Note: the PDK is modified. The flow below ran on IHP SG13G2 with a modified .lib file, in which the cells' delays, pin capacitances and power were randomly rescaled. The results are therefore not those of the original IHP SG13G2. The other PDK files (.lef, .gds, wire RC) are unchanged.

## config.mk

```make
export PLATFORM = ihp-sg13g2
export DESIGN_NAME = db_sw_sched
export DESIGN_NICKNAME = d
export VERILOG_FILES = /design/src/rtl/db_pkg.sv /design/src/rtl/db_tick_gen.sv /design/src/rtl/db_sw_sched.sv
export SDC_FILE = /design/constraint.sdc
export NUM_CORES = 1
export LEC_CHECK = 0
export BUFFER_PORTS_ARGS = -buffer_cell sg13g2_buf_2
export CAP_MARGIN = 20
export CORE_MARGIN = 20
export CORE_UTILIZATION = 59
export DETAILED_ROUTE_END_ITERATION = 7
export LIB_FILES = /design/modified/sg13g2_stdcell_typ_1p20V_25C.lib
export PLACE_DENSITY = 0.82
export RECOVER_POWER = 100
export SLEW_MARGIN = 20
export SYNTH_ARGS = -nofsm -noshare
export SYNTH_HDL_FRONTEND = slang
export SYNTH_SLANG_ARGS = --single-unit
```

## constraint.sdc

```tcl
create_clock -name clk -period 3.2 [get_ports clk]
set_input_delay 0.48 -clock clk [delete_from_list [all_inputs] [get_ports clk]]
set_output_delay 0.48 -clock clk [all_outputs]
set_load 0.05 [all_outputs]
```

## src/rtl/db_pkg.sv

```systemverilog
// Shared types and the per-channel debounce transition function for the
// time-multiplexed switch debouncer.
package db_pkg;

   typedef enum logic [2:0] {
      ZERO    = 3'd0,
      WAIT1_1 = 3'd1,
      WAIT1_2 = 3'd2,
      ONE     = 3'd3,
      WAIT0_1 = 3'd4,
      WAIT0_2 = 3'd5
   } db_state_t;

   typedef enum logic {
      IDLE  = 1'b0,
      SWEEP = 1'b1
   } ctrl_t;

   // Three agreeing samples are needed to cross between the stable states;
   // any disagreeing sample drops straight back to the stable state.
   function automatic db_state_t db_next(input db_state_t cur, input logic s);
      db_state_t nxt;
      case (cur)
         ZERO:    nxt = s ? WAIT1_1 : ZERO;
         WAIT1_1: nxt = s ? WAIT1_2 : ZERO;
         WAIT1_2: nxt = s ? ONE     : ZERO;
         ONE:     nxt = s ? ONE     : WAIT0_1;
         WAIT0_1: nxt = s ? ONE     : WAIT0_2;
         WAIT0_2: nxt = s ? ONE     : ZERO;
         default: nxt = ZERO;
      endcase
      return nxt;
   endfunction

   function automatic logic db_is_high(input db_state_t cur);
      return (cur == ONE) || (cur == WAIT0_1) || (cur == WAIT0_2);
   endfunction

endpackage

```

## src/rtl/db_tick_gen.sv

```systemverilog
// Free-running sample tick: one-cycle pulse every CLK_FREQ/TICK_HZ clocks.
module db_tick_gen #(
   parameter int CLK_FREQ = 200_000_000,
   parameter int TICK_HZ  = 100
) (
   input  logic clk,
   input  logic rst,
   output logic tick
);

   localparam int TICK_CYC = CLK_FREQ / TICK_HZ;
   localparam int CW       = (TICK_CYC > 1) ? $clog2(TICK_CYC) : 1;

   logic [CW-1:0] r_cnt;
   logic          w_wrap;

   assign w_wrap = (r_cnt == CW'(TICK_CYC - 1));
   assign tick   = w_wrap;

   always_ff @(posedge clk) begin
      if (rst) begin
         r_cnt <= '0;
      end else if (w_wrap) begin
         r_cnt <= '0;
      end else begin
         r_cnt <= r_cnt + 1'b1;
      end
   end

endmodule

```

## src/rtl/db_sw_sched.sv

```systemverilog
// Debouncer for N_SW switches sharing one tick generator and one next-state
// evaluator; a sweep visits each channel once per tick, one channel per clock.
module db_sw_sched
   import db_pkg::*;
#(
   parameter int CLK_FREQ = 200_000_000,
   parameter int TICK_HZ  = 100,
   parameter int N_SW     = 8
) (
   input  logic            clk,
   input  logic            rst,
   input  logic [N_SW-1:0] sw,
   output logic [N_SW-1:0] db,
   output logic [N_SW-1:0] db_rise,
   output logic [N_SW-1:0] db_fall,
   output logic            tick
);

   localparam int TICK_CYC = CLK_FREQ / TICK_HZ;
   localparam int IW       = (N_SW > 1) ? $clog2(N_SW) : 1;

   // A sweep must finish before the next tick, so a tick never lands mid-sweep.
   if (N_SW < 1 || N_SW >= TICK_CYC) begin : g_paramCheck
      $error("db_sw_sched: N_SW must satisfy 1 <= N_SW < CLK_FREQ/TICK_HZ");
   end

   logic [N_SW-1:0] r_swMeta;
   logic [N_SW-1:0] r_swSync;
   ctrl_t           r_ctrl;
   ctrl_t           w_ctrlNext;
   logic [IW-1:0]   r_idx;
   logic [IW-1:0]   w_idxNext;
   db_state_t       r_state [N_SW];
   db_state_t       w_slotCur;
   db_state_t       w_slotNext;
   logic            w_sample;
   logic            w_update;
   logic            w_tick;
   logic [N_SW-1:0] r_rise;
   logic [N_SW-1:0] r_fall;

   db_tick_gen #(
      .CLK_FREQ (CLK_FREQ),
      .TICK_HZ  (TICK_HZ)
   ) u_tickGen (
      .clk  (clk),
      .rst  (rst),
      .tick (w_tick)
   );

   always_ff @(posedge clk) begin
      if (rst) begin
         r_swMeta <= '0;
         r_swSync <= '0;
      end else begin
         r_swMeta <= sw;
         r_swSync <= r_swMeta;
      end
   end

   always_ff @(posedge clk) begin
      if (rst) begin
         r_ctrl <= IDLE;
         r_idx  <= '0;
      end else begin
         r_ctrl <= w_ctrlNext;
         r_idx  <= w_idxNext;
      end
   end

   // Ticks seen while sweeping are ignored rather than restarting the sweep.
   always_comb begin
      w_ctrlNext = r_ctrl;
      w_idxNext  = r_idx;
      w_update   = 1'b0;
      case (r_ctrl)
         IDLE: begin
            if (w_tick) begin
               w_ctrlNext = SWEEP;
               w_idxNext  = '0;
            end
         end
         SWEEP: begin
            w_update = 1'b1;
            if (r_idx == IW'(N_SW - 1)) begin
               w_ctrlNext = IDLE;
               w_idxNext  = '0;
            end else begin
               w_idxNext = r_idx + 1'b1;
            end
         end
         default: begin
            w_ctrlNext = IDLE;
            w_idxNext  = '0;
         end
      endcase
   end

   assign w_slotCur  = r_state[r_idx];
   assign w_sample   = r_swSync[r_idx];
   assign w_slotNext = db_next(w_slotCur, w_sample);

   always_ff @(posedge clk) begin
      if (rst) begin
         for (int i = 0; i < N_SW; i++) begin
            r_state[i] <= ZERO;
         end
      end else if (w_update) begin
         r_state[r_idx] <= w_slotNext;
      end
   end

   // Pulses land in the same cycle the decoded level changes.
   always_ff @(posedge clk) begin
      if (rst) begin
         r_rise <= '0;
         r_fall <= '0;
      end else begin
         r_rise <= '0;
         r_fall <= '0;
         if (w_update && (w_slotCur == WAIT1_2) && (w_slotNext == ONE)) begin
            r_rise[r_idx] <= 1'b1;
         end
         if (w_update && (w_slotCur == WAIT0_2) && (w_slotNext == ZERO)) begin
            r_fall[r_idx] <= 1'b1;
         end
      end
   end

   always_comb begin
      db = '0;
      for (int i = 0; i < N_SW; i++) begin
         db[i] = db_is_high(r_state[i]);
      end
   end

   assign db_rise = r_rise;
   assign db_fall = r_fall;
   assign tick    = w_tick;

endmodule

```

## ihp-sg13g2_excerpts/config.mk

```make
# Some lines of ihp-sg13g2/config.mk
# A value set with ?= is a default, which the design's own settings replace.
export DONT_USE_CELLS += \
sg13g2_lgcp_1 \
sg13g2_sighold \
sg13g2_slgcp_1 \
sg13g2_dfrbp_2
export CORE_MARGIN ?= 17.5
export PLACE_DENSITY ?= 0.65
export MIN_ROUTING_LAYER    ?= Metal2
export MAX_ROUTING_LAYER    ?= Metal5
```

## ihp-sg13g2_excerpts/tech.lef

```lef
# Some lines of ihp-sg13g2/lef/sg13g2_tech.lef
LAYER Metal2
  TYPE ROUTING ;
  DIRECTION VERTICAL ;
  PITCH 0.48 ;
  WIDTH 0.20 ;
END Metal2
LAYER Metal3
  TYPE ROUTING ;
  DIRECTION HORIZONTAL ;
  PITCH 0.42 ;
  WIDTH 0.20 ;
END Metal3
LAYER Metal4
  TYPE ROUTING ;
  DIRECTION VERTICAL ;
  PITCH 0.48 ;
  WIDTH 0.20 ;
END Metal4
LAYER Metal5
  TYPE ROUTING ;
  DIRECTION HORIZONTAL ;
  PITCH 0.42 ;
  WIDTH 0.20 ;
END Metal5
# Some lines of ihp-sg13g2/lef/sg13g2_stdcell.lef
SITE CoreSite
  CLASS CORE ;
  SIZE 0.48 BY 3.78 ;
END CoreSite
```

## ihp-sg13g2_excerpts/setRC.tcl

```tcl
# Some lines of ihp-sg13g2/setRC.tcl
# Resistance in kohm and capacitance in pF, per um of wire. Final timing uses extracted values instead.
set_layer_rc -layer Metal2 -resistance 2.53519E-03 -capacitance 1.69121E-04
set_layer_rc -layer Metal3 -resistance 1.54329E-03 -capacitance 1.82832E-04
set_layer_rc -layer Metal4 -resistance 6.31424E-04 -capacitance 1.66454E-04
set_layer_rc -layer Metal5 -resistance 6.84051E-04 -capacitance 8.57431E-05
set_wire_rc -signal -resistance 2.07259E-03 -capacitance 1.73072E-04
set_wire_rc -clock -resistance 2.48603E-03 -capacitance 1.44812E-04
```

## ihp-sg13g2_excerpts/modified/cells.lib

```liberty
/* modified .lib (not the original values) */
/* An excerpt, not the whole library; the values are the modified ones that the flow read. Cells:
   for some kinds of gate, the type with the most instances after synthesis (run 1). It also covers
   part of the worst setup path after synthesis (run 1). Delay tables are given for some arcs of
   that path, cut to the rows and columns near its slews and loads. The other tables are samples,
   cut to their first index points. Everything else is left out. */
/* /design/modified/sg13g2_stdcell_typ_1p20V_25C.lib (modified) */
library (sg13g2_stdcell_typ_1p20V_25C) {
  delay_model : table_lookup;
  capacitive_load_unit (1,pf);
  leakage_power_unit : "1pW";
  time_unit : "1ns";
  voltage_unit : "1V";
  nom_voltage : 1.2;
  power_lut_template (POWER_7x7ds1) {
    variable_1 : input_transition_time;
    variable_2 : total_output_net_capacitance;
  }
  lu_table_template (TIMING_DELAY_7x7ds1) {
    variable_1 : input_net_transition;
    variable_2 : total_output_net_capacitance;
  }
  power_lut_template (passive_POWER_7x1ds1) {
    variable_1 : input_transition_time;
  }
  cell (sg13g2_a21oi_1) {
    area : 9.072;
    cell_leakage_power : 128.214;
    pin (Y) {
      direction : "output";
      function : "!((A1*A2)+B1)";
      timing () {
        related_pin : "A1";
        timing_sense : negative_unate;
        timing_type : combinational;
        cell_rise (TIMING_DELAY_7x7ds1) {
          index_1 ("0.0186, 0.0966, 0.174");
          index_2 ("0.001, 0.0234");
          values ( \
            "0.0614524, 0.234101", \
            "0.0951686, 0.276622", \
            "0.113625, 0.312372" \
          );
        }
      }
    }
    pin (A1) {
      direction : "input";
      capacitance : 0.0039181;
      rise_capacitance : 0.0038817;
      fall_capacitance : 0.0039545;
    }
    pin (A2) {
      direction : "input";
      capacitance : 0.00396434;
      rise_capacitance : 0.00402457;
      fall_capacitance : 0.00390411;
    }
    pin (B1) {
      direction : "input";
      capacitance : 0.00374178;
      rise_capacitance : 0.00383344;
      fall_capacitance : 0.00365013;
    }
  }
  cell (sg13g2_and2_1) {
    area : 9.072;
    cell_leakage_power : 114.216;
    pin (X) {
      direction : "output";
      function : "(A*B)";
      timing () {
        related_pin : "A";
        timing_sense : positive_unate;
        timing_type : combinational;
        cell_rise (TIMING_DELAY_7x7ds1) {
          index_1 ("0.0186, 0.0966, 0.174");
          index_2 ("0.039, 0.0648");
          values ( \
            "0.264602, 0.370613", \
            "0.313571, 0.419814", \
            "0.346391, 0.452646" \
          );
        }
      }
    }
    pin (A) {
      direction : "input";
      capacitance : 0.00289852;
      rise_capacitance : 0.00290058;
      fall_capacitance : 0.00289644;
    }
    pin (B) {
      direction : "input";
      capacitance : 0.00289118;
      rise_capacitance : 0.00295203;
      fall_capacitance : 0.00283032;
    }
  }
  cell (sg13g2_buf_1) {
    area : 7.2576;
    cell_leakage_power : 97.079;
    pin (X) {
      direction : "output";
      function : "A";
      timing () {
        related_pin : "A";
        timing_sense : positive_unate;
        timing_type : combinational;
        cell_rise (TIMING_DELAY_7x7ds1) {
          index_1 ("0.0966, 0.174");
          index_2 ("0.039, 0.0648");
          values ( \
            "0.316315, 0.434092", \
            "0.351523, 0.469498" \
          );
        }
      }
    }
    pin (A) {
      direction : "input";
      capacitance : 0.00316875;
      rise_capacitance : 0.00320982;
      fall_capacitance : 0.00312767;
    }
  }
  cell (sg13g2_buf_2) {
    area : 9.072;
    pin (X) {
      direction : "output";
      function : "A";
      timing () {
        related_pin : "A";
        timing_sense : positive_unate;
        timing_type : combinational;
        cell_rise (TIMING_DELAY_7x7ds1) {
          index_1 ("0.0186, 0.0966");
          index_2 ("0.001, 0.0468");
          values ( \
            "0.091952, 0.206971", \
            "0.153354, 0.270146" \
          );
        }
      }
    }
    pin (A) {
      direction : "input";
      capacitance : 0.00366696;
      rise_capacitance : 0.0037282;
      fall_capacitance : 0.00360573;
    }
  }
  cell (sg13g2_dfrbpq_1) {
    area : 48.9888;
    cell_leakage_power : 775.984;
    pin (Q) {
      direction : "output";
      function : "IQ";
      timing () {
        related_pin : "CLK";
        timing_sense : non_unate;
        timing_type : rising_edge;
        cell_rise (TIMING_DELAY_7x7ds1) {
          index_1 ("0.0186, 0.0966");
          index_2 ("0.001, 0.0234, 0.039");
          values ( \
            "0.246973, 0.350058, 0.418498", \
            "0.306335, 0.410329, 0.478952" \
          );
        }
      }
    }
    pin (CLK) {
      direction : "input";
      capacitance : 0.00329592;
      rise_capacitance : 0.00353353;
      fall_capacitance : 0.00301871;
      internal_power () {
        rise_power (passive_POWER_7x1ds1) {
          index_1 ("0.0186, 0.0966, 0.174");
          values ( \
            "0.0129248, 0.0124728, 0.0125037" \
          );
        }
      }
    }
    pin (D) {
      direction : "input";
      capacitance : 0.00168935;
      rise_capacitance : 0.00167734;
      fall_capacitance : 0.00170137;
    }
    pin (RESET_B) {
      direction : "input";
      capacitance : 0.00605313;
      rise_capacitance : 0.00606494;
      fall_capacitance : 0.00604327;
    }
    ff (IQ,IQN) {
      clear : "RESET_B'";
      clocked_on : "CLK";
      next_state : "D";
    }
  }
  cell (sg13g2_inv_1) {
    area : 5.4432;
    cell_leakage_power : 66.7834;
    pin (Y) {
      direction : "output";
      function : "!(A)";
      timing () {
        related_pin : "A";
        timing_sense : negative_unate;
        timing_type : combinational;
        cell_rise (TIMING_DELAY_7x7ds1) {
          index_1 ("0.0186, 0.0966, 0.174");
          index_2 ("0.001, 0.0234, 0.039");
          values ( \
            "0.0287906, 0.118856, 0.179392", \
            "0.0557668, 0.178331, 0.241279", \
            "0.069243, 0.225442, 0.295732" \
          );
        }
      }
    }
    pin (A) {
      direction : "input";
      capacitance : 0.00335492;
      rise_capacitance : 0.00341546;
      fall_capacitance : 0.00329438;
    }
  }
  cell (sg13g2_mux2_1) {
    area : 18.144;
    cell_leakage_power : 305.46;
    pin (X) {
      direction : "output";
      function : "(!S*A0)+(S*A1)";
      timing () {
        related_pin : "A0";
        timing_sense : positive_unate;
        timing_type : combinational;
        cell_rise (TIMING_DELAY_7x7ds1) {
          index_1 ("0.0186, 0.0966");
          index_2 ("0.001, 0.0234, 0.039");
          values ( \
            "0.131419, 0.248891, 0.322731", \
            "0.190493, 0.30852, 0.38252" \
          );
        }
      }
      internal_power () {
        related_pin : "S";
        rise_power (POWER_7x7ds1) {
          index_1 ("0.0186, 0.0966");
          index_2 ("0.001, 0.0234");
          values ( \
            "0.0137059, 0.0142806", \
            "0.013568, 0.0141136" \
          );
        }
      }
    }
    pin (A0) {
      direction : "input";
      capacitance : 0.00378155;
      rise_capacitance : 0.00383929;
      fall_capacitance : 0.00372379;
    }
    pin (A1) {
      direction : "input";
      capacitance : 0.00392307;
      rise_capacitance : 0.00398058;
      fall_capacitance : 0.00386556;
    }
    pin (S) {
      direction : "input";
      capacitance : 0.00686842;
      rise_capacitance : 0.00693136;
      fall_capacitance : 0.00680548;
    }
  }
  cell (sg13g2_nand2_1) {
    area : 7.2576;
    cell_leakage_power : 143.805;
    pin (Y) {
      direction : "output";
      function : "!(A*B)";
      timing () {
        related_pin : "A";
        timing_sense : negative_unate;
        timing_type : combinational;
        cell_rise (TIMING_DELAY_7x7ds1) {
          index_1 ("0.0186, 0.0966, 0.174");
          index_2 ("0.001, 0.0234");
          values ( \
            "0.0427098, 0.163297", \
            "0.0821665, 0.243484", \
            "0.101857, 0.307019" \
          );
        }
      }
    }
    pin (A) {
      direction : "input";
      capacitance : 0.00401144;
      rise_capacitance : 0.00406942;
      fall_capacitance : 0.00395347;
    }
    pin (B) {
      direction : "input";
      capacitance : 0.00413959;
      rise_capacitance : 0.00430348;
      fall_capacitance : 0.00397568;
    }
  }
  cell (sg13g2_nor2_1) {
    area : 7.2576;
    pin (Y) {
      direction : "output";
      function : "!(A+B)";
      timing () {
        related_pin : "A";
        timing_sense : negative_unate;
        timing_type : combinational;
        cell_fall (TIMING_DELAY_7x7ds1) {
          index_1 ("0.0966, 0.174, 0.3294");
          index_2 ("0.001, 0.0234");
          values ( \
            "0.0941292, 0.225542", \
            "0.121719, 0.29032", \
            "0.158644, 0.388051" \
          );
        }
      }
    }
    pin (A) {
      direction : "input";
      capacitance : 0.0040137;
      rise_capacitance : 0.00397608;
      fall_capacitance : 0.00405132;
    }
    pin (B) {
      direction : "input";
      capacitance : 0.00385316;
      rise_capacitance : 0.00395046;
      fall_capacitance : 0.00375585;
    }
  }
  cell (sg13g2_nor2b_1) {
    area : 9.072;
    cell_leakage_power : 134.166;
    pin (Y) {
      direction : "output";
      function : "!(A+!B_N)";
      internal_power () {
        related_pin : "B_N";
        rise_power (POWER_7x7ds1) {
          index_1 ("0.0186, 0.0966, 0.174");
          index_2 ("0.001, 0.0234");
          values ( \
            "0.00602486, 0.00625582", \
            "0.00588729, 0.00618291", \
            "0.00584124, 0.00611277" \
          );
        }
      }
    }
    pin (A) {
      direction : "input";
      capacitance : 0.00385899;
      rise_capacitance : 0.00395654;
      fall_capacitance : 0.00376145;
    }
    pin (B_N) {
      direction : "input";
      capacitance : 0.00299103;
      rise_capacitance : 0.00303089;
      fall_capacitance : 0.00295118;
    }
  }
  cell (sg13g2_o21ai_1) {
    area : 9.072;
    cell_leakage_power : 127.906;
    pin (Y) {
      direction : "output";
      function : "!((A1+A2)*B1)";
      timing () {
        related_pin : "A1";
        timing_sense : negative_unate;
        timing_type : combinational;
        cell_rise (TIMING_DELAY_7x7ds1) {
          index_1 ("0.0186, 0.0966");
          index_2 ("0.001, 0.0234, 0.039");
          values ( \
            "0.0675099, 0.225863, 0.334294", \
            "0.0963018, 0.258592, 0.367309" \
          );
        }
      }
    }
    pin (A1) {
      direction : "input";
      capacitance : 0.00438302;
      rise_capacitance : 0.00450343;
      fall_capacitance : 0.0042626;
    }
    pin (A2) {
      direction : "input";
      capacitance : 0.00434278;
      rise_capacitance : 0.0045858;
      fall_capacitance : 0.00409976;
    }
    pin (B1) {
      direction : "input";
      capacitance : 0.00417252;
      rise_capacitance : 0.00428951;
      fall_capacitance : 0.00405553;
    }
  }
  cell (sg13g2_or2_1) {
    area : 9.072;
    cell_leakage_power : 163.151;
    pin (X) {
      direction : "output";
      function : "(A+B)";
      timing () {
        related_pin : "B";
        timing_sense : positive_unate;
        timing_type : combinational;
        cell_rise (TIMING_DELAY_7x7ds1) {
          index_1 ("0.174, 0.3294");
          index_2 ("0.001, 0.0234, 0.039");
          values ( \
            "0.133663, 0.216948, 0.270652", \
            "0.170403, 0.257991, 0.31143" \
          );
        }
      }
    }
    pin (A) {
      direction : "input";
      capacitance : 0.00254281;
      rise_capacitance : 0.00253308;
      fall_capacitance : 0.00255254;
    }
    pin (B) {
      direction : "input";
      capacitance : 0.00236603;
      rise_capacitance : 0.00241943;
      fall_capacitance : 0.00231263;
    }
  }
  cell (sg13g2_tiehi) {
    area : 7.2576;
    cell_leakage_power : 91.7444;
    pin (L_HI) {
      direction : "output";
      function : "1";
    }
  }
  cell (sg13g2_xnor2_1) {
    area : 14.5152;
    cell_leakage_power : 247.354;
    pin (Y) {
      direction : "output";
      function : "!(A^B)";
      timing () {
        related_pin : "A";
        timing_sense : non_unate;
        timing_type : combinational;
        cell_rise (TIMING_DELAY_7x7ds1) {
          index_1 ("0.0186, 0.0966");
          index_2 ("0.001, 0.0234");
          values ( \
            "0.0647314, 0.221834", \
            "0.097506, 0.260114" \
          );
        }
      }
    }
    pin (A) {
      direction : "input";
      capacitance : 0.00624019;
      rise_capacitance : 0.00627703;
      fall_capacitance : 0.00620335;
    }
    pin (B) {
      direction : "input";
      capacitance : 0.00564802;
      rise_capacitance : 0.00567167;
      fall_capacitance : 0.00562438;
    }
  }
}
```

The following results are with the modified .lib, not the original.
# Cells and area after synthesis (run 1), for the excerpt's cell types
# lib_cell n area_um2
set synth_cell_usage {}
lappend synth_cell_usage {dfrbpq_1 84 4115.1}
lappend synth_cell_usage {nor2b_1 44 399.2}
lappend synth_cell_usage {nor2_1 31 225.0}
lappend synth_cell_usage {and2_1 27 244.9}
lappend synth_cell_usage {nand2_1 21 152.4}
lappend synth_cell_usage {mux2_1 19 344.7}
lappend synth_cell_usage {xnor2_1 11 159.7}
lappend synth_cell_usage {a21oi_1 11 99.8}
lappend synth_cell_usage {o21ai_1 10 90.7}
lappend synth_cell_usage {inv_1 9 49.0}
lappend synth_cell_usage {buf_1 7 50.8}
lappend synth_cell_usage {buf_2 3 27.2}
lappend synth_cell_usage {or2_1 1 9.1}
lappend synth_cell_usage {tiehi 1 7.3}
lappend synth_cell_usage {{types not in the excerpt (18)} 67 1114.0}
lappend synth_cell_usage {total 346 7088.8}

# Worst setup path after synthesis (run 1), arc by arc
# Ideal clock, no wire load.
dict set report synth_path_start {
  path_type {reg-to-reg}
  launch_clock_arrival_ns 0.0000
}
# lib_cell arc edge_in_out input_slew_ns fanout load_cap_pF arc_delay_ns t_out_ns
set synth_arcs {}
lappend synth_arcs {dfrbpq_1 {CLK -> Q} {rise -> rise} 0.0000 6 0.0259 0.3467 0.3467}
lappend synth_arcs {and4_2 {C -> X} {rise -> rise} 0.1788 5 0.0201 0.3843 0.7310}
lappend synth_arcs {and3_1 {B -> X} {rise -> rise} 0.1133 2 0.0068 0.2286 0.9596}
lappend synth_arcs {and2_1 {A -> X} {rise -> rise} 0.0741 2 0.0524 0.3546 1.3142}
lappend synth_arcs {or2_1 {B -> X} {rise -> rise} 0.3278 1 0.0037 0.1807 1.4949}
lappend synth_arcs {buf_2 {A -> X} {rise -> rise} 0.0466 10 0.0390 0.2099 1.7048}
lappend synth_arcs {buf_1 {A -> X} {rise -> rise} 0.1464 10 0.0397 0.3423 2.0472}
lappend synth_arcs {nor2_1 {A -> Y} {rise -> fall} 0.2788 1 0.0017 0.1532 2.2004}
dict set report synth_path_end {
  t_arrival_ns 2.2004
  required_ns 2.9644
  setup_slack_ns 0.7640
}

The following results are with the modified .lib, not the original.
==> results of run 1 <==
-- power groups by stage --
stage	registers (mW)	logic (mW)	clock network, mW
2_1_floorplan	1.70	0.0355	0
3_3_place_gp	1.70	0.0445	0
3_5_place_dp	1.70	0.0453	0
4_1_cts	1.66	0.0455	0.990
5_1_grt	1.66	0.0535	1.03
6_report	1.66	0.0483	0.972
-- layout make-up --
cell class                      count  area (um^2)
Fill cell                         524         3210
Timing Repair Buffer               50          379
Clock inverter                     12         65.3
Inverter                            9         49.0
Clock buffer                       17          392
Multi-Input combinational cell    240         2760
Sequential cell                    84         4120
Tie cell                           84          610
-- sequential cells by signal, indices dropped and copies added, names as in the netlist, named ones only --
| register | count |
|---|---|
| r_state | 24 |
| u_tickGen.r_cnt | 21 |
| db_fall | 8 |
| db_rise | 8 |
| r_swMeta | 8 |
| r_swSync | 8 |
| r_idx | 3 |
| r_ctrl | 1 |
-- synthesized netlist by cell type (3+ instances only) --
cell type	number	share of area
mux2_2	3	0.0084
nor3_1	6	0.0077
xor2_1	9	0.018
nor2_1	31	0.032
inv_1	9	0.0069
nor2b_1	44	0.056
and4_1	4	0.0082
buf_2	3	0.0038
xnor2_1	11	0.023
nor3_2	5	0.012
nand2_1	21	0.021
a21o_1	6	0.011
and3_1	3	0.0054
dfrbpq_1	84	0.58
and2_1	27	0.035
nand4_1	3	0.0046
nor4_1	3	0.0046
nand3b_1	7	0.013
o21ai_1	10	0.013
buf_1	7	0.0072
mux4_1	8	0.043
nand3_1	4	0.0051
a21oi_1	11	0.014
mux2_1	19	0.049
-- worst reg2reg max path, delay by kind of cell (launching register included) --
kind,cells,stage delay [ns]
muxes,3,1.06
buffers and inverters,2,0.66
DFF,1,0.63
AOI/OAI and AO/OA,1,0.24
and+or+nand+nor,1,0.20
-- layout by cell type (no fill, tap or decap) --
| master | synthesis | final |
|---|---|---|
| xnor2_1 | 11 | 11 |
| or2_1 | 1 | 1 |
| buf_4 | 0 | 1 |
| o21ai_1 | 10 | 10 |
| a21o_1 | 6 | 6 |
| mux2_1 | 19 | 19 |
| mux2_2 | 3 | 3 |
| and3_1 | 3 | 3 |
| nand3b_1 | 7 | 7 |
| nor2_1 | 31 | 31 |
| and2_1 | 27 | 27 |
| nand3_1 | 4 | 4 |
| nand2b_1 | 1 | 1 |
| a221oi_1 | 1 | 1 |
| tiehi | 1 | 84 |
| a21oi_1 | 11 | 11 |
| a22oi_1 | 1 | 1 |
| nand2_1 | 21 | 21 |
| nor2b_1 | 44 | 44 |
| nor4_1 | 3 | 3 |
| buf_2 | 3 | 9 |
| nand4_1 | 3 | 3 |
| buf_8 | 1 | 16 |
| xor2_1 | 9 | 9 |
| inv_1 | 9 | 21 |
| mux4_1 | 8 | 8 |
| and4_1 | 4 | 5 |
| dfrbpq_1 | 84 | 84 |
| buf_1 | 7 | 41 |
| nor3_2 | 5 | 4 |
| nor3_1 | 6 | 7 |
-- cells by family (layout without fill, tap and decap cells) --
logic type                count (synthesis)  count (layout)
AOI/OAI and AO/OA                        29              29
DFF                                      84              84
other                                     1              84
xor gates and xnor gates                 20              20
muxes                                    30              30
buffers and inverters                    21              88
and+or+nand+nor                         161             161
-- per-stage QoR --
step | std cells | worst slack, ns | util | hold WS, ns | power [mW]
2_1_floorplan | 429 | 0.764 | - | 0.428 | 1.73
3_3_place_gp | 462 | 0.152 | 0.685 | 0.429 | 1.74
3_5_place_dp | 462 | 0.0683 | 0.685 | 0.432 | 1.74
4_1_cts | 491 | 0.0331 | 0.724 | 0.0425 | 2.69
5_1_grt | 496 | 0.112 | 0.723 | 0.0191 | 2.74
6_report | 496 | 0.236 | 0.723 | 0.0726 | 2.68
-- worst paths after layout --
kind	slack, ns	end
worst min register to register	0.46	r_swSync[4]$_SDFF_PP0_
worst max register to register	0.24	r_state[0][0]$_SDFFCE_PN0P_
worst max-delay path	0.24	r_state[0][0]$_SDFFCE_PN0P_
worst min-delay path	0.07	r_swMeta[5]$_SDFF_PP0_
-- layer usage --
layer | up-vias | track usage | share of wire
Metal4 | 0 | 0 | 0.012
Metal1 | 1442 | - | -
Metal3 | 23 | 0.0938 | 0.40
Metal2 | 1072 | 0.173 | 0.59
Metal5 | - | 0 | 0
-- timing repair --
action | 4_1_cts | 5_1_grt
gates resized for setup | 0 | 0
hold endpoints to repair | 0 | 0
setup buffers | 0 | 5
endpoints found under the setup margin | 0 | 10
==> flow_summary.toml, run 1 <==
[run_status]
status = "complete, but fails checks"
failed_checks = "fanout limit"

[power]
powerDensity_nw_per_um2 = 320
power.switching_mw = 0.349
comb_power_share = 0.018
ir_drop_uv = 3230
swShare = 0.130
p_int_mw = 2.33
power_frac_clock = 0.363
p_leak_nw = 351
pwr-share-seq = 0.619

[cts]
clk_pin_slew_worst_paths_ns = 0.07
root_buffer = "buf_4"
tritoncts = "done"
htreeDepth = 4
cts_made_buffers = 17
clock_path_buffers = 2
clkLatencyLatePin_ns = 0.67
cts_hold_buf = 0
cts_sinks = 84

[sta]
finalHoldViolations = 0
rsz0062_at_grt = "no"
setup-tns-final_ns = 0
final.period_utilization = 0.926
tightest_slew_ns = 0.788
final-setup-viol-count = 0
maxSlewViolCount = 0
slew_headroom = 0.686
drv_fanout = 1
fin_crit_ns = 2.96
clock_skew_ns = 0.0110
fmax_ghz = 0.337

[setup_path]
crit_required_ns = 3.69
cp_top_family = "multiplexers"
worstPathCellList = "buf_1 > mux4_1 > mux2_2 > and2_1 > a221oi_1 > buf_1 > mux2_1"
slowest_stage = "dfrbpq_1"
setup.worst_path.end_class = "flip-flop"
path_max_fanout = 6
crit_path_start_kind = "flip-flop"
max_stage_delay_ns = 0.63
path_class = "reg2reg"
rr_worst_depth = 7
worst-endpoint-arrival_ns = 3.45
crit_buf_inv = 2
cpMostUsedCell = "buf_1"
cp_num_cells = 7

[synth]
synth_compound_area_frac = 0.0412
yosysWarnings = 1
synth_xor_area_frac = 0.0410
synth.distinct_cells = 32
muxShareOfSynthArea = 0.100
ys.flop_type = "dfrbpq_1"
synthCells = 346
netlist_area_um2 = 7090
yosysSeqAreaShare = 0.580
ys_ff_latch = 84
avgSynthCellArea_um2 = 20.5
synthSimpleGateAreaFrac = 0.209
synth_comb_area_leader = "simple AND/OR/NAND/NOR gates"

[routing]
wl_metal3_mm = 4.08
dr_wl_metal4_um = 127
drcViolationCount = 0
drt-pass1-iter-count = 4
viasPerCell = 5.11
drtIter0Drc = 143
wl_per_cell_um = 20.6
ant_nets = 0
num_vias = 2537
drt_wl_total_mm = 10.2
wl_metal2_mm = 5.99

[layout]
stdcell_area_um2 = 8370
syn2layout_area_growth_pct = 18.1
insertedDiodeCount = 0
drive_above_1_share = 0.0665
fin_nets = 496

[die]
die_x_um = 150
row_count = 28
io_pins = 35
die_height_um = 150
core_um2 = 11600
dieArea_um2 = 22400
n_tap_cell = 0
initial_core_util = 0.612

[global_routing]
antenna_found_initial = 0
globalRouteOverflowTotal = 0
grt_max_degree = 17
first_global_vias = 2547
grt_pass1_wl_mm = 16.0
track_usage = 0.0642

[placement]
postPlaceCellArea_um2 = 7930
gp_congestion = 0.486
portBuffers = 34
dpl.hpwl_mm = 7.71

[hold_path]
min_path_type = "in2reg"
hold_depth = 2
hold_start = "sw[5]"

[run]
drv_cap = 0
Power figures use the tool's default switching activity.
==> run 2: changes to the inputs <==
- RECOVER_POWER: 100 -> not set
The following results are with the modified .lib, not the original.
==> run 2 against run 1 <==
  * The flow still finishes with violations (fanout limit)
  * Clock power is essentially flat
  * Critical path depth is the same
  * Sequential share of layout area shrank 0.35 points
  * Largest cell class unchanged
  * Wire length grew 0.11%
  * Critical endpoint is now r_state[2][1]$_SDFFCE_PN0P_
  * Global-route usage is the same
  * Clock skew is essentially flat
  * First-iteration DRC count grew 23%
  * Worst setup slack gained 0.030 ns
==> flow_summary.toml, run 2 (synthesized netlist as in run 1, its figures left out) <==
[run_status]
failed_checks = "fanout limit"
status = "complete, but fails checks"

[die]
dieArea_um2 = 22400
initial_core_util = 0.612
die_x_um = 150
core_um2 = 11600
io_pins = 35
n_tap_cell = 0
die_height_um = 150
row_count = 28

[power]
comb_power_share = 0.018
ir_drop_uv = 3200
p_int_mw = 2.33
power.switching_mw = 0.349
power_frac_clock = 0.363
swShare = 0.130
pwr-share-seq = 0.619
p_leak_nw = 348
powerDensity_nw_per_um2 = 318

[hold_path]
hold_depth = 2
hold_start = "sw[5]"
hold_end = "r_swMeta[5]$_SDFF_PP0_"
min_path_type = "in2reg"

[setup_path]
max_stage_delay_ns = 0.63
worst-endpoint-arrival_ns = 3.41
reg2reg_to = "r_state[2][1]$_SDFFCE_PN0P_"
crit_path_start_kind = "flip-flop"
slowest_stage = "dfrbpq_1"
cp_num_cells = 7
rr_worst_depth = 7
crit_buf_inv = 2
crit_required_ns = 3.68
path_class = "reg2reg"
worstPathCellList = "buf_1 > mux4_1 > mux2_2 > and2_1 > nor3_2 > buf_2 > mux2_1"
setup.worst_path.end_class = "flip-flop"
r2r_setup_slack_ns = 0.27
cp_top_family = "multiplexers"
path_max_fanout = 6

[layout]
insertedDiodeCount = 0
final_util = 0.728
fin_nets = 496
reg_top3 = "r_state: 24 flops, u_tickGen.r_cnt: 21 flops"
seqCellArea_um2 = 4120
largest_reg_flops = 24
drive_above_1_share = 0.127
mostFrequentLayoutCells = "84 x dfrbpq_1, 84 x tiehi, 44 x nor2b_1"
top_register = "r_state"
syn2layout_area_growth_pct = 18.9
nFillCells = 514
multi_input_area_um2 = 2770

[sta]
fin_crit_ns = 2.93
clock_skew_ns = 0.0111
slew_headroom = 0.689
tightest_slew_ns = 0.780
drv_fanout = 1
rsz0062_at_grt = "no"
finalHoldViolations = 0
final.period_utilization = 0.917
fmax_ghz = 0.341
setup_ws_ns = 0.266
setup-tns-final_ns = 0
maxSlewViolCount = 0
final-setup-viol-count = 0

[routing]
num_vias = 2554
viasPerCell = 5.15
drtIter0Drc = 176
drt_wl_total_mm = 10.2
wl_per_cell_um = 20.6
drcViolationCount = 0
wl_metal3_mm = 4.08
dr_wl_metal4_um = 121
wl_metal2_mm = 6.00
ant_nets = 0
drt-pass1-iter-count = 4

[run]
drv_cap = 0

[cts]
cts_sinks = 84
cts_hold_buf = 0
tritoncts = "done"
clock_path_buffers = 2
cts_made_buffers = 17
htreeDepth = 4
clkLatencyLatePin_ns = 0.67
clk_pin_slew_worst_paths_ns = 0.07
root_buffer = "buf_4"

[global_routing]
track_usage = 0.0642
globalRouteOverflowTotal = 0
antenna_found_initial = 0
grt_pass1_wl_mm = 16.0
grt_max_degree = 17
first_global_vias = 2547

[placement]
gp_congestion = 0.486
dpl.hpwl_mm = 7.71
pre_cts_ws_ns = 0.0683
portBuffers = 34
-- run 2: what timing repair did --
action / CTS / global route
setup buffers: 0 / 5
endpoints found under the setup margin: 0 / 10
resized for setup: 0 / 0
-- run 2: layer usage --
layer | global-route usage | up-vias | part of all wire
Metal1 | - | 1443 | -
Metal2 | 0.173 | 1080 | 0.59
Metal3 | 0.0938 | 31 | 0.40
Metal4 | 0 | 0 | 0.012
Metal5 | 0 | - | 0
-- run 2: through the flow --
| step | instance area [um^2] | hold slack (ns) | total power, mW | std cells |
|---|---|---|---|---|
| final | 8430 | 0.0722 | 2.68 | 496 |
| after global placement | 7930 | 0.429 | 1.74 | 462 |
| after detailed placement | 7930 | 0.432 | 1.74 | 462 |
| after CTS | 8390 | 0.0425 | 2.69 | 491 |
| after floorplan | 7690 | 0.428 | 1.73 | 429 |
| after global routing | 8430 | 0.0191 | 2.75 | 496 |
-- run 2: final cells by class --
class / instances / share of cell area
Clock buffer: 17 / 0.0465
Tie cell: 84 / 0.0723
Multi-Input combinational cell: 240 / 0.329
Inverter: 9 / 0.00581
Clock inverter: 12 / 0.00775
Sequential cell: 84 / 0.488
Timing Repair Buffer: 50 / 0.0510
-- run 2: worst max-delay path by stage --
stage                                  start                              to  slack (ns)
6_report                           flip-flop     r_state[2][1]$_SDFFCE_PN0P_        0.27
5_1_grt                            flip-flop     r_state[2][1]$_SDFFCE_PN0P_        0.16
3_5_place_dp                       flip-flop     r_state[4][0]$_SDFFCE_PN0P_        0.07
4_1_cts                            flip-flop     r_state[4][0]$_SDFFCE_PN0P_        0.03
2_1_floorplan  u_tickGen.r_cnt[0]$_SDFF_PP0_  u_tickGen.r_cnt[11]$_SDFF_PP0_        0.76
3_3_place_gp                       flip-flop     r_state[5][0]$_SDFFCE_PN0P_        0.15
-- run 2: power by group through the flow --
stage	registers (mW)	logic [mW]	clock network (mW)
floorplan	1.70	0.0355	0
global placement	1.70	0.0445	0
detailed placement	1.70	0.0453	0
CTS	1.66	0.0455	0.990
global route	1.66	0.0539	1.03
finish	1.66	0.0487	0.972
==> run 3: changes to the inputs <==
- SYNTH_HIERARCHICAL: not set -> 1
The following results are with the modified .lib, not the original.
==> run 3 against run 2 <==
  * The run still ends with fanout limit unresolved
  * Combinational power up 0.8%
  * Wire length is 15% higher
  * Register-to-register slack worse by 0.14 ns
  * Sequential power is essentially flat
  * Clock power increased by 0.8%
  * Worst hold slack lost 0.017 ns
  * Global-route usage is 0.65 points higher
  * Critical path depth is 3 lower
  * Via count rose by 20%
  * Power grew 0.30%
==> flow_summary.toml, run 3 <==
[placement]
portBuffers = 34
dpl.hpwl_mm = 8.80
postPlaceCellArea_um2 = 8120
dp_cells = 497
gp_congestion = 0.516
pre_cts_ws_ns = 0.154

[routing]
wl_per_cell_um = 21.9
num_vias = 3053
drtIter0Drc = 194
viasPerCell = 5.70
drt-pass1-iter-count = 4
drt_wl_total_mm = 11.8
drcViolationCount = 0
ant_nets = 0

[global_routing]
globalRouteOverflowTotal = 0
first_global_vias = 2993
track_usage = 0.0707
grt_pass1_wl_mm = 18.5
antenna_found_initial = 0
grt_max_degree = 17

[layout]
top_register = "r_state"
stdcell_count = 536
final_common_cell = "tiehi"
insertedDiodeCount = 0
reg_top3 = "r_state: 24 flops, u_tickGen/r_cnt: 21 flops"
drive_above_1_share = 0.121
fin_nets = 536
stdcell_area_um2 = 8690
syn2layout_area_growth_pct = 18.3
largest_reg_flops = 24
mostFrequentLayoutCells = "84 x tiehi, 80 x dfrbpq_1, 35 x buf_2"

[setup_path]
max_stage_delay_ns = 0.52
crit_path_start_kind = "flip-flop"
worstPathCellList = "and3_1 > nand4_1 > nor4_2 > buf_4"
rr_worst_depth = 5
r2r_setup_slack_ns = 0.13
path_class = "reg2out"
worst-endpoint-arrival_ns = 2.62
reg2reg_to = "r_state[4][0]$_SDFFCE_PN0P_"
setup.worst_path.end_class = "output port"
crit_required_ns = 2.72
slowest_stage = "nor4_2"
path_max_fanout = 3

[cts]
cts_made_buffers = 17
tritoncts = "done"
clk_pin_slew_worst_paths_ns = 0.07
clock_path_buffers = 2
clkLatencyLatePin_ns = 0.69
cts_sinks = 84
htreeDepth = 4
cts_hold_buf = 0
root_buffer = "buf_4"

[power]
p_leak_nw = 343
powerDensity_nw_per_um2 = 310
pwr-share-seq = 0.617
comb_power_share = 0.018
power_frac_clock = 0.365
swShare = 0.132
power.switching_mw = 0.356
p_int_mw = 2.33
ir_drop_uv = 4220

[die]
initial_core_util = 0.623
dieArea_um2 = 23000
core_um2 = 11800
io_pins = 35
die_height_um = 152
die_x_um = 152
row_count = 28
n_tap_cell = 0

[hold_path]
hold_end = "r_swMeta[5]$_SDFF_PP0_"
min_path_type = "in2reg"
hold_start = "sw[5]"
hold_depth = 2

[sta]
tightest_slew_ns = 0.706
finalHoldViolations = 0
setup_ws_ns = 0.103
slew_headroom = 0.719
final.period_utilization = 0.968
fin_crit_ns = 3.10
maxSlewViolCount = 0
fmax_ghz = 0.323
final-setup-viol-count = 0
setup-tns-final_ns = 0
clock_skew_ns = 0.00978
rsz0062_at_grt = "yes"
drv_fanout = 1

[synth]
yosys-top-cells-area = "dfrbpq_1 56%, nor2b_1 4.3%, nand2_1 3.3%"
netlist_area_um2 = 7340
yosysWarnings = 4
ys.flop_type = "dfrbpq_1"
synth.distinct_cells = 34
synth_commonest_cells = "84 x dfrbpq_1, 35 x nor2b_1, 33 x nand2_1"
yosysSeqAreaShare = 0.560
avgSynthCellArea_um2 = 19.2
synthCells = 382
ys_ff_latch = 84
synth.most_common_cell = "dfrbpq_1"
yosys.area.top_type = "dfrbpq_1"
synth_top_area_frac = 0.560

[run_status]
failed_checks = "fanout limit"
status = "complete, but fails checks"

[run]
drv_cap = 0
## run 3: area by class of cell
cell class,count,area (um^2)
Timing Repair Buffer,65,543
Sequential cell,84,4120
Tie cell,84,610
Inverter,6,32.7
Multi-Input combinational cell,268,2920
Clock buffer,17,392
Fill cell,514,3100
Clock inverter,12,65.3
## run 3: worst max path at each step
stage	from	end	slack, ns
5_1_grt	u_tickGen/r_cnt[18]$_SDFF_PP0_	tick	-0.02
4_1_cts	u_tickGen/r_cnt[15]$_SDFF_PP0_	tick	0.03
3_3_place_gp	flip-flop	r_state[3][0]$_SDFFCE_PN0P_	0.30
6_report	u_tickGen/r_cnt[18]$_SDFF_PP0_	tick	0.10
3_5_place_dp	flip-flop	r_state[4][0]$_SDFFCE_PN0P_	0.15
2_1_floorplan	u_tickGen/r_cnt[4]$_SDFF_PP0_	flip-flop	0.25
## run 3: what timing repair did
item	4_1_cts	5_1_grt
setup endpoints to repair	1	3
pin swaps	3	5
setup buffers	3	7
cloned	0	0
gates resized for setup	0	7
## run 3: layer usage
metal   up-vias  routed length (um)  track usage
Metal1     1607                   -            -
Metal2     1353                6210        0.184
Metal3       93                5070        0.107
Metal4        0                 471     0.000395
Metal5        -                   0            0
## run 3: worst max-delay path, delay by kind of cell (launching register included)
| family | cells | cell delay, ns |
|---|---|---|
| buffers and inverters | 1 | 0.41 |
| DFF | 1 | 0.34 |
| and+or+nand+nor | 3 | 1.18 |
## run 3: stage by stage
stage	power [mW]	hold slack (ns)	utilization
2_1_floorplan	1.73	0.428	-
3_3_place_gp	1.74	0.430	0.689
3_5_place_dp	1.74	0.434	0.689
4_1_cts	2.70	0.0353	0.730
5_1_grt	2.75	0.0111	0.737
6_report	2.69	0.0551	0.737
## run 3: cell families (layout without fill, tap and decap cells)
group                  Yosys count  count (layout)  share of synthesized area
XOR/XNOR                        14              14                     0.0277
buffers and inverters           28             100                     0.0420
multiplexers                    18              18                     0.0615
AND/OR/NAND/NOR                177             177                      0.219
other                            2              84                    0.00198
AO/OA/AOI/OAI                   59              59                     0.0874
flip-flops                      84              84                      0.560
## run 3: power by group through the flow
stage	logic, mW	clock network [mW]	registers, mW
2_1_floorplan	0.0354	0	1.70
3_3_place_gp	0.0464	0	1.70
3_5_place_dp	0.0470	0	1.70
4_1_cts	0.0472	0.993	1.66
5_1_grt	0.0548	1.03	1.66
6_report	0.0491	0.980	1.66
